`src/rtl/rec_play_ctrl.sv`:
```
// Recorder transport controller: key pulses drive the recorder state, and sample ticks
// produce SRAM word addresses plus one-cycle read/write strobes at the selected play speed.
module rec_play_ctrl #(
  parameter int ADDR_W = 20
) (
  input  logic              i_clk,
  input  logic              i_rst,
  input  logic              i_key_rec,
  input  logic              i_key_play,
  input  logic              i_key_stop,
  input  logic              i_sample_tick,
  input  logic [17:0]       i_sw,
  output logic [2:0]        o_state,
  output logic [ADDR_W-1:0] o_addr,
  output logic              o_sram_we,
  output logic              o_sram_rd,
  output logic [ADDR_W:0]   o_len
);

  typedef enum logic [2:0] {
    S_IDLE  = 3'd0,
    S_HOLD  = 3'd1,
    S_REC   = 3'd2,
    S_PLAY  = 3'd3,
    S_PAUSE = 3'd4
  } state_t;

  state_t            r_state, w_state_nxt;
  logic [ADDR_W-1:0] r_addr, w_addr_nxt;
  logic [ADDR_W:0]   r_len, w_len_nxt;
  logic [2:0]        r_cnt, w_cnt_nxt;
  logic              r_we, r_rd, w_we_nxt, w_rd_nxt;
  logic              r_fast;
  logic [3:0]        r_n, w_n;
  logic              w_stop, w_rec, w_play;
  logic [3:0]        w_cnt_inc;
  logic              w_adv, w_end;
  logic [ADDR_W:0]   w_step, w_sum;
  logic              w_unused_sw;

  assign w_unused_sw = ^{i_sw[16:9], i_sw[1:0]};

  // Coinciding keys resolve as stop > rec > play.
  assign w_stop = i_key_stop;
  assign w_rec  = i_key_rec & ~i_key_stop;
  assign w_play = i_key_play & ~i_key_stop & ~i_key_rec;

  always_comb begin
    w_n = 4'd1;
    if (i_sw[8])      w_n = 4'd8;
    else if (i_sw[7]) w_n = 4'd7;
    else if (i_sw[6]) w_n = 4'd6;
    else if (i_sw[5]) w_n = 4'd5;
    else if (i_sw[4]) w_n = 4'd4;
    else if (i_sw[3]) w_n = 4'd3;
    else if (i_sw[2]) w_n = 4'd2;
  end

  // Slow mode moves one word only after the N-th read of it; fast mode moves N words per read.
  assign w_cnt_inc = {1'b0, r_cnt} + 4'd1;
  assign w_adv     = r_fast | (w_cnt_inc >= r_n);
  assign w_step    = r_fast ? (ADDR_W+1)'(r_n) : (ADDR_W+1)'(w_adv);
  assign w_sum     = {1'b0, r_addr} + w_step;
  assign w_end     = w_adv & (w_sum >= r_len);

  always_comb begin
    w_state_nxt = r_state;
    w_addr_nxt  = r_addr;
    w_len_nxt   = r_len;
    w_cnt_nxt   = r_cnt;
    w_we_nxt    = 1'b0;
    w_rd_nxt    = 1'b0;
    case (r_state)
      S_IDLE: begin
        if (w_rec) begin
          w_state_nxt = S_REC;
          w_addr_nxt  = '0;
          w_len_nxt   = '0;
          w_cnt_nxt   = '0;
        end
      end
      S_REC: begin
        // The pending write's address/length update lands before any key is applied.
        if (r_we) begin
          w_len_nxt = r_len + 1'b1;
          if (r_addr == '1) begin
            w_state_nxt = S_HOLD;
            w_addr_nxt  = '0;
          end else begin
            w_addr_nxt = r_addr + 1'b1;
          end
        end
        if (w_stop) begin
          w_state_nxt = (w_len_nxt == '0) ? S_IDLE : S_HOLD;
          w_addr_nxt  = '0;
        end else if (i_sample_tick && !r_we) begin
          w_we_nxt = 1'b1;
        end
      end
      S_HOLD: begin
        if (w_rec) begin
          w_state_nxt = S_REC;
          w_addr_nxt  = '0;
          w_len_nxt   = '0;
          w_cnt_nxt   = '0;
        end else if (w_play) begin
          w_state_nxt = S_PLAY;
          w_addr_nxt  = '0;
          w_cnt_nxt   = '0;
        end
      end
      S_PLAY: begin
        if (r_rd) begin
          if (w_end) begin
            w_state_nxt = S_HOLD;
            w_addr_nxt  = '0;
            w_cnt_nxt   = '0;
          end else if (w_adv) begin
            w_addr_nxt = w_sum[ADDR_W-1:0];
            w_cnt_nxt  = '0;
          end else begin
            w_cnt_nxt = w_cnt_inc[2:0];
          end
        end
        if (w_stop) begin
          w_state_nxt = S_HOLD;
          w_addr_nxt  = '0;
          w_cnt_nxt   = '0;
        end else if (w_play) begin
          if (w_state_nxt == S_PLAY) w_state_nxt = S_PAUSE;
        end else if (i_sample_tick && !r_rd) begin
          w_rd_nxt = 1'b1;
        end
      end
      S_PAUSE: begin
        if (w_stop) begin
          w_state_nxt = S_HOLD;
          w_addr_nxt  = '0;
          w_cnt_nxt   = '0;
        end else if (w_play) begin
          w_state_nxt = S_PLAY;
        end
      end
      default: begin
        w_state_nxt = S_IDLE;
        w_addr_nxt  = '0;
        w_cnt_nxt   = '0;
      end
    endcase
  end

  always_ff @(posedge i_clk) begin
    if (i_rst) begin
      r_state <= S_IDLE;
      r_addr  <= '0;
      r_len   <= '0;
      r_cnt   <= '0;
      r_we    <= 1'b0;
      r_rd    <= 1'b0;
      r_fast  <= 1'b0;
      r_n     <= 4'd1;
    end else begin
      r_state <= w_state_nxt;
      r_addr  <= w_addr_nxt;
      r_len   <= w_len_nxt;
      r_cnt   <= w_cnt_nxt;
      r_we    <= w_we_nxt;
      r_rd    <= w_rd_nxt;
      if (i_sample_tick) begin
        r_fast <= i_sw[17];
        r_n    <= w_n;
      end
    end
  end

  assign o_state   = r_state;
  assign o_addr    = r_addr;
  assign o_len     = r_len;
  assign o_sram_we = r_we;
  assign o_sram_rd = r_rd;

endmodule

```
`config.mk`:
```
export PLATFORM = ihp-sg13g2
export DESIGN_NAME = rec_play_ctrl
export DESIGN_NICKNAME = d
export VERILOG_FILES = /design/src/rtl/rec_play_ctrl.sv
export SDC_FILE = /design/constraint.sdc
export NUM_CORES = 1
export LEC_CHECK = 0
export ABC_CLOCK_PERIOD_IN_PS = 2400
export BUFFER_PORTS_ARGS = -buffer_cell sg13g2_buf_4
export CORE_ASPECT_RATIO = 1.4
export CORE_MARGIN = 17
export CORE_UTILIZATION = 55
export DETAILED_ROUTE_END_ITERATION = 10
export PLACE_DENSITY = 0.82
export SLEW_MARGIN = 20
export SYNTH_ARGS = -nofsm -noshare
export SYNTH_HDL_FRONTEND = slang
export SYNTH_SLANG_ARGS = --single-unit
```
`constraint.sdc`:
```
create_clock -name i_clk -period 2.4 [get_ports i_clk]
set_input_delay 0.6 -clock i_clk [delete_from_list [all_inputs] [get_ports i_clk]]
set_output_delay 0.6 -clock i_clk [all_outputs]
set_load 0.02 [all_outputs]
```
==> impl_metrics.tcl, run 1 <==
set metrics [dict create \
    status "complete, but fails checks" \
    violations "negative setup slack" \
    slowest_stage "dfrbpq_2" \
    dr.first_iter.drc_count 771 \
    clkSinkCount 54 \
    synthCells 798 \
    drc 0 \
    hold_buffers 0 \
    hold_start "r_n[3]" \
    drv_fanout 0 \
    synth.avg_cell_area_um2 12.08 \
    via_per_inst 6.759 \
    cp_top_family "simple AND/OR/NAND/NOR gates" \
    chipHeight_um 190.7 \
    yosysSeqAreaShare_pct 27.43 \
    reg2reg_to "o_addr[1]" \
    layout_common_cells "buf_1, o21ai_1, nor2_1" \
    path_class "register to register" \
    wl_metal3_um 8985 \
    yosysUniqueCellTypes 36 \
    worst_pin_slew_ns 0.2903 \
    path_clk_slew_ns 0.03 \
    dp_slack_ns -0.06641 \
    min_period_over_period_pct 102.8 \
    cp-end-kind "register" \
    hold_depth 2 \
    num_vias 6820 \
    worst_ep_required_time_ns 2.45 \
    grt_overflow_total 0 \
    antenna_found_initial 0 \
    dp.cells 973 \
    drt-metal2-wl_um 12710 \
    yosys_warnings 1 \
    reg2regPathDepth 18 \
    drive_gt1_share_pct 13.78 \
    cts_tree "built" \
    hold_violations 0 \
    ios 70 \
    slew_headroom_pct 88.42 \
    power.static_leakage_nw 363.0 \
    cts_buffer_depth 2 \
    nWellTaps 0 \
    grt_use_total_pct 11.82 \
    crit_buf_inv 5 \
    finalCriticalPeriod_ns 2.467 \
    wl_per_cell_um 24.75 \
    core_mm2 0.01684 \
    placed_area_mm2 0.01127 \
    dr_wl_metal4_um 3195 \
    worstSkewPairLatency_ns 0.18 \
    finClkSkew_ns 0.004486 \
    fmax_ghz 0.4054 \
    dp_hpwl_um 19780 \
    nFillCells 891 \
    rows 40 \
    antenna_cells 0 \
    cts-htree-levels 3 \
    hold_path.class "register to register" \
    finalSetupViolCount 19 \
    initial_utilization_pct 57.27 \
    die_w_um 145.9 \
    die_area_mm2 0.02782 \
    io_buffers 59 \
    startpoint "r_n[2]" \
    finalWirelength_um 24970 \
    cp_max_fo 6 \
    place_congestion 0.5501 \
    firstDrtPassIters 5 \
    utilization_pct 70.98 \
    rrSetupSlack_ns -0.07 \
    first_global_vias 5995 \
    layout.cells.non_filler 1009 \
    r2r_start "r_n[2]" \
    hold_path_end "r_n[3]" \
    synth_area_mm2 0.009644 \
    drv_slew 0 \
    grt_pass1_wl_um 38520 \
    final_nets 1033 \
    maxCapViolCount 0 \
    peakVddDrop_v 0.003125 \
    final_common_cell "buf_1" \
    drtAntennaViolNets 0 \
    area_growth_pct 23.93 \
    critPathLaunchType "register" \
    clock-root-buffer "buf_8" \
    fin_ws_ns -0.06670 \
    ys.flop_type "dfrbpq_1" \
    top_layer_used "Metal5" \
    power.density_mw_per_mm2 166.6 \
    grt_setup_unrepaired "true" \
    hold_ws_ns 0.3306 \
    max_stage_delay_ns 0.20 \
    grt_max_degree 9 \
    numCtsBuffers 9 \
    fin_area_mm2 0.01195 \
    arrival_ns 2.52 \
    path_cells "nand2b_1 -> a22oi_1 -> buf_1 -> or4_1 -> nand3_1 -> buf_1 -> a21oi_2 -> buf_2 -> nand4_1 -> nand3_1 -> a221oi_1 -> a221oi_1 -> a221oi_1 -> nor2_2 -> buf_8 -> buf_8 -> nand3_1 -> a21oi_2" \
    synth-seq-cells 54 \
]
worst max-delay path by stage:
stage | end | slack, ns | depth (start not counted)
6_report | o_addr[1] | -0.07 | 18
5_1_grt | o_addr[1] | -0.24 | 18
4_1_cts | o_addr[1] | -0.003 | 17
3_5_place_dp | o_addr[5] | -0.07 | 18
3_3_place_gp | o_state[0] | -0.003 | 17
2_1_floorplan | o_addr[13] | 0.008 | 17
logic make-up after synthesis:
family | after synthesis | synth area share, %
other | 1 | 0.07527
AND/OR/NAND/NOR | 372 | 35.58
multiplexers | 10 | 1.882
buffers and inverters | 122 | 9.709
AO/OA/AOI/OAI | 229 | 23.81
XOR/XNOR | 10 | 1.505
flip-flops | 54 | 27.43
tightest hold or removal path, stage by stage (launching register included):
cell and delay, ns:
dfrbpq_1 0.19, nand2b_1 0.05, a21oi_1 0.05
cell usage after synthesis (2+ instances only):
cell       n  area (µm²)
nor2_2     3       32.66
dfrbpq_1  54        2645
o21ai_1   91       825.6
nor4_1    21       228.6
nor2b_1   18       163.3
nor3_2     5       81.65
or3_1     10       127.0
and4_1     7       101.6
nand3b_1   8       101.6
and2_1    22       199.6
a21o_1    19       241.3
buf_2     14       127.0
and3_1     9       114.3
a21oi_2    3       43.55
buf_4      8       116.1
a21oi_1   76       689.5
nor2_1    87       631.4
buf_8      2       47.17
inv_1     36       196.0
a22oi_1   23       249.5
buf_1     62       450.0
xor2_1     3       43.55
a221oi_1  16       232.2
nand2_1   60       435.5
xnor2_1    7       101.6
nand3_1   36       326.6
or2_1     10       90.72
nand2b_1  13       117.9
nor3_1    32       290.3
or4_1      5       72.58
nor4_2     3       65.32
mux2_1    10       181.4
nand4_1   22       239.5
power by group:
part | internal, W | total [W] | switching, W
combinational | 0.0000868 | 0.000248 | 0.000161
clock | 0.000279 | 0.000508 | 0.000229
sequential | 0.00123 | 0.00123 | 0.00000657
state kept, by name, indices dropped and copies added (netlist names):
name and cells:
o_sram_rd 1, r_n 4, r_fast 1, o_addr 20, o_len 21, r_cnt 3, o_sram_we 1, o_state 3
metrics by stage:
step | TNS (ns) | power (W)
after floorplan | 0 | 0.001394
after global placement | -0.003798 | 0.001459
after detailed placement | -0.4880 | 0.001469
after CTS | -0.004023 | 0.001975
after global routing | -4.444 | 0.002052
final | -0.5886 | 0.001991
cell type report:
type                    count  area (µm²)  area share (%)
clock buffers               9       212.3           1.776
clock inverters             2       10.89         0.09109
inverters                  36       196.0           1.640
multi-input cells         621        6173           51.65
flip-flops and latches     54        2654           22.21
tie cells                  54       391.9           3.279
repair buffers            233        2313           19.36
layer usage:
layer	vias up	global-route usage [%]
Metal1	3234	-
Metal2	3096	33.54
Metal3	475	14.47
Metal4	15	1.991
Metal5	-	0
timing repair:
action                                  in CTS  in global routing
gates resized for setup                     12                 37
pin swaps                                   14                 34
endpoints found under the setup margin      15                 23
setup buffers                                9                 16
Power figures use the tool's default switching activity.
==> run 2: changes to the inputs <==
--- a/constraint.sdc
+++ b/constraint.sdc
@@ -3,2 +3,2 @@
 set_output_delay 0.6 -clock i_clk [all_outputs]
-set_load 0.02 [all_outputs]
+set_load 0.01 [all_outputs]
==> run 2 against run 1 <==
Compared with the run above: the run still ends with negative setup slack unresolved; via count grew 0.60%; sequential share of layout area shrank 0.091 points; clock skew is essentially flat; power grew 0.46%; die area is the same; clock power grew 2%; count of clock-buffer cells in the layout is the same; register-to-register slack lost 0.05 ns; final area grew 0.41%; combinational power is essentially flat.
==> impl_metrics.tcl, run 2 (synthesized netlist as in run 1, its figures left out) <==
set metrics [dict create \
    firstDrtPassIters 5 \
    initial_utilization_pct 57.27 \
    cp_max_fo 6 \
    layout_common_cells "buf_1, o21ai_1, nor2_1" \
    cp-end-kind "register" \
    p_int_w 0.001591 \
    worstSkewPairLatency_ns 0.18 \
    power.static_leakage_nw 365.6 \
    hold_ws_ns 0.3431 \
    fmax_ghz 0.3970 \
    maxCapViolCount 0 \
    status "complete, but fails checks" \
    placed_area_mm2 0.01135 \
    finalCriticalPeriod_ns 2.519 \
    grt_use_total_pct 12.05 \
    rows 40 \
    antenna_found_initial 0 \
    hold_buffers 0 \
    hold_violations 0 \
    p_seq_share_pct 61.6 \
    first_global_vias 5953 \
    clock-root-buffer "buf_8" \
    numCtsBuffers 9 \
    largest_reg_flops 21 \
    clkSinkCount 54 \
    slew_headroom_pct 88.62 \
    grt_setup_unrepaired "true" \
    grt_overflow_total 0 \
    die_w_um 145.9 \
    drc 0 \
    fin_area_mm2 0.01200 \
    ios 70 \
    drv_slew 0 \
    cts_buffer_depth 2 \
    die_area_mm2 0.02782 \
    critPathLaunchType "register" \
    io_buffers 59 \
    path_clk_slew_ns 0.03 \
    grt_pass1_wl_um 38910 \
    finalSetupViolCount 19 \
    power_frac_clock_pct 26.0 \
    nWellTaps 0 \
    grt_max_degree 9 \
    wl_per_cell_um 24.90 \
    violations "negative setup slack" \
    dp.cells 981 \
    core_mm2 0.01684 \
    worst_ep_required_time_ns 2.46 \
    finalSetupTns_ns -1.361 \
    chipHeight_um 190.7 \
    min_period_over_period_pct 104.9 \
    final_common_cell "buf_1" \
    arrival_ns 2.58 \
    antenna_cells 0 \
    path_class "register to register" \
    layout.cells.non_filler 1021 \
    worst_pin_slew_ns 0.2853 \
    swShare_pct 20.42 \
    finClkSkew_ns 0.004760 \
    hold_path.class "register to register" \
    final_nets 1045 \
    area_growth_pct 24.44 \
    drtAntennaViolNets 0 \
    p_switching_w 0.0004083 \
    finalWirelength_um 25430 \
    dp_hpwl_um 20270 \
    num_vias 6861 \
    peakVddDrop_v 0.003326 \
    fin_ws_ns -0.1186 \
    p_comb_share_pct 12.3 \
    drv_fanout 0 \
    power.density_mw_per_mm2 166.7 \
    via_per_inst 6.720 \
    cts_tree "built" \
    cts-htree-levels 3 \
    dr.first_iter.drc_count 750 \
    drive_gt1_share_pct 13.61 \
    place_congestion 0.5422 \
]
-- run 2: final timing paths --
path,startpoint,to,slack [ns],cells past startpoint
setup / recovery,r_cnt[1],o_addr[12],-0.12,19
setup reg to reg,r_cnt[1],o_addr[12],-0.12,19
hold / removal,o_sram_rd,o_sram_rd,0.34,1
hold reg to reg,o_sram_rd,o_sram_rd,0.34,1
-- run 2: cell type report --
type                            count  area [µm²]
Fill cell                         852        4837
Sequential cell                    54        2654
Tie cell                           54       391.9
Inverter                           36       196.0
Clock inverter                      2       10.89
Multi-Input combinational cell    621        6165
Timing Repair Buffer              245        2370
Clock buffer                        9       212.3
-- run 2: power groups by stage --
stage	Combinational [W]	Sequential (W)	Clock [W]
final	0.000247	0.00123	0.000520
after global routing	0.000268	0.00123	0.000560
after CTS	0.000232	0.00123	0.000529
after detailed placement	0.000226	0.00124	0
after global placement	0.000215	0.00124	0
after floorplan	0.000150	0.00124	0
-- run 2: per-stage QoR --
stage,setup WS [ns],total power [W],utilization [%]
global route,-0.2763,0.002060,71.27
detailed placement,-0.09756,0.001470,67.44
CTS,-0.02331,0.001993,69.70
global placement,-0.05823,0.001459,67.44
finish,-0.1186,0.002000,71.27
floorplan,0.03944,0.001392,-
-- run 2: worst max-delay path: stages, from the launching register on --
cell and delay, ns:
dfrbpq_2 0.20, buf_1 0.07, nor2b_1 0.06, a22oi_1 0.08, buf_1 0.08, or4_1 0.26
buf_1 0.09, nand3b_1 0.09, buf_2 0.11, a21o_1 0.07, nand4_1 0.13, a21o_1 0.15
nand4_1 0.06, nand4_1 0.16, a221oi_1 0.26, nor2_2 0.12, buf_8 0.11, buf_2 0.08
a221oi_1 0.15, nor3_1 0.06
-- run 2: layer usage --
metal / vias to the layer above / part of all wire (%) / wire, µm / track usage, %
Metal5: - / 0.26 / 66 / 0
Metal4: 10 / 12 / 3129 / 1.145
Metal3: 519 / 35 / 8998 / 14.68
Metal2: 3079 / 52 / 13230 / 35.15
Metal1: 3253 / - / - / -
-- run 2: repair_timing --
| item | 4_1_cts | 5_1_grt |
|---|---|---|
| setup buffers | 13 | 17 |
| gates resized for setup | 14 | 29 |
| endpoints found under the setup margin | 15 | 23 |
| cloned | 0 | 0 |
| pin swaps | 15 | 47 |
==> run 3: changes to the inputs <==
Settings changed: CORE_UTILIZATION 55 to 56, CTS_BUF_LIST set to sg13g2_buf_8, PLACE_DENSITY 0.82 to 0.83, TNS_END_PERCENT set to 50.
==> run 3 against run 2 <==
Compared with the run above: final area fell by 1.9%; sequential power barely moved; the run still ends with negative setup slack unresolved; critical endpoint is now o_addr[17]; clock skew fell by 0.0025 ns; largest cell class unchanged; setup slack got worse by 0.091 ns; highest routed layer unchanged.
==> impl_metrics.tcl, run 3 (synthesized netlist as in run 1, its figures left out) <==
set metrics [dict create \
    firstDrtPassIters 5 \
    arrival_ns 2.66 \
    rows 40 \
    clkSinkCount 54 \
    largest_reg_flops 21 \
    ios 70 \
    dr.first_iter.drc_count 765 \
    critPathLaunchType "register" \
    maxCapViolCount 0 \
    cts_tree "built" \
    drc 0 \
    final_nets 1028 \
    io_buffers 59 \
    core_mm2 0.01669 \
    finalWirelength_um 24810 \
    dp_hpwl_um 19780 \
    chipHeight_um 189.3 \
    grt_overflow_total 0 \
    die_area_mm2 0.02743 \
    layout_common_cells "buf_1, o21ai_1, nor2_1" \
    hold_violations 0 \
    wl_per_cell_um 24.71 \
    numCtsBuffers 9 \
    dp.cells 972 \
    finalSetupViolCount 23 \
    drv_slew 0 \
    hold_buffers 0 \
    antenna_found_initial 0 \
    worst_ep_required_time_ns 2.45 \
    final_common_cell "buf_1" \
    cp_max_fo 5 \
    drive_gt1_share_pct 12.05 \
    cts-htree-levels 3 \
    worstSkewPairLatency_ns 0.18 \
    path_clk_slew_ns 0.03 \
    grt_pass1_wl_um 39920 \
    finalSetupTns_ns -3.255 \
    via_per_inst 6.775 \
    power.density_mw_per_mm2 168.9 \
    peakVddDrop_v 0.002572 \
    area_growth_pct 22.09 \
    hold_path.class "register to register" \
    slew_headroom_pct 87.06 \
    drtAntennaViolNets 0 \
    initial_utilization_pct 57.77 \
    fin_ws_ns -0.2093 \
    clock-root-buffer "buf_8" \
    cp-end-kind "register" \
    path_class "register to register" \
    drv_fanout 0 \
    grt_use_total_pct 12.36 \
    nFillCells 887 \
    grt_max_degree 9 \
    num_vias 6802 \
    layout.cells.non_filler 1004 \
    finalCriticalPeriod_ns 2.609 \
    violations "negative setup slack" \
    power.static_leakage_nw 360.1 \
    first_global_vias 6168 \
    place_congestion 0.5283 \
    antenna_cells 0 \
    regArea_mm2 0.002654 \
    grt_setup_unrepaired "true" \
    cts_buffer_depth 2 \
    min_period_over_period_pct 108.7 \
    worst_pin_slew_ns 0.3245 \
    fmax_ghz 0.3832 \
    status "complete, but fails checks" \
    finClkSkew_ns 0.002304 \
    nWellTaps 0 \
    multi_input_area_mm2 0.006105 \
    die_w_um 144.9 \
]
-- run 3: changes by cell type in the layout (fill, tap and decap cells not counted), sizes merged --
cell  change
buf      -17
-- run 3: final timing paths --
path,start,to,slack [ns],depth (start not counted)
min,r_n[3],r_n[3],0.34,2
max reg2reg,r_cnt[1],o_addr[17],-0.21,18
max,r_cnt[1],o_addr[17],-0.21,18
min reg2reg,r_n[3],r_n[3],0.34,2
-- run 3: through the flow --
step,hold slack [ns],setup WS [ns],utilization [%],power [W],instance area [µm²]
after CTS,0.3332,-0.07576,70.25,0.001992,11730
after floorplan,0.2981,0.03944,-,0.001392,10030
after global routing,0.3517,-0.3557,70.53,0.002055,11770
after detailed placement,0.3145,-0.1616,67.51,0.001468,11270
final,0.3356,-0.2093,70.53,0.001988,11770
after global placement,0.3063,-0.1030,67.51,0.001458,11270
-- run 3: area by class of cell --
cell class              count  area share, %
repair buffers            228          18.71
multi-input cells         621          51.86
tie cells                  54          3.329
clock inverters             2        0.09246
inverters                  36          1.664
flip-flops and latches     54          22.55
clock buffers               9          1.803
-- run 3: where the power goes --
part	switching, W	internal [W]
Clock	0.000237	0.000279
Sequential	0.00000602	0.00123
Combinational	0.000156	0.0000830
-- run 3: critical path, cell delays in order (launching register included) --
cell and delay (ns):
dfrbpq_2 0.19, buf_2 0.09, nor2b_1 0.04, a22oi_1 0.12, buf_1 0.10, or4_1 0.13, nand3_1 0.22, buf_1 0.12
a21o_1 0.12, xnor2_1 0.12, a221oi_1 0.22, nand4_1 0.20, nand4_1 0.11, a221oi_1 0.12, buf_2 0.15, buf_8 0.09
o21ai_1 0.10, nand3_1 0.13, o21ai_1 0.11
-- run 3: layer usage --
metal   GRT usage [%]  vias up  wire, µm
Metal5              0        -         4
Metal4          1.280        2      3172
Metal3          15.17      487      8980
Metal2          35.92     3074     12660
Metal1              -     3239         -
-- run 3: what timing repair did --
item / 4_1_cts / 5_1_grt
setup endpoints to repair: 21 / 23
cloned: 0 / 0
pin swaps: 31 / 21
setup buffers: 18 / 5
resized for setup: 17 / 7
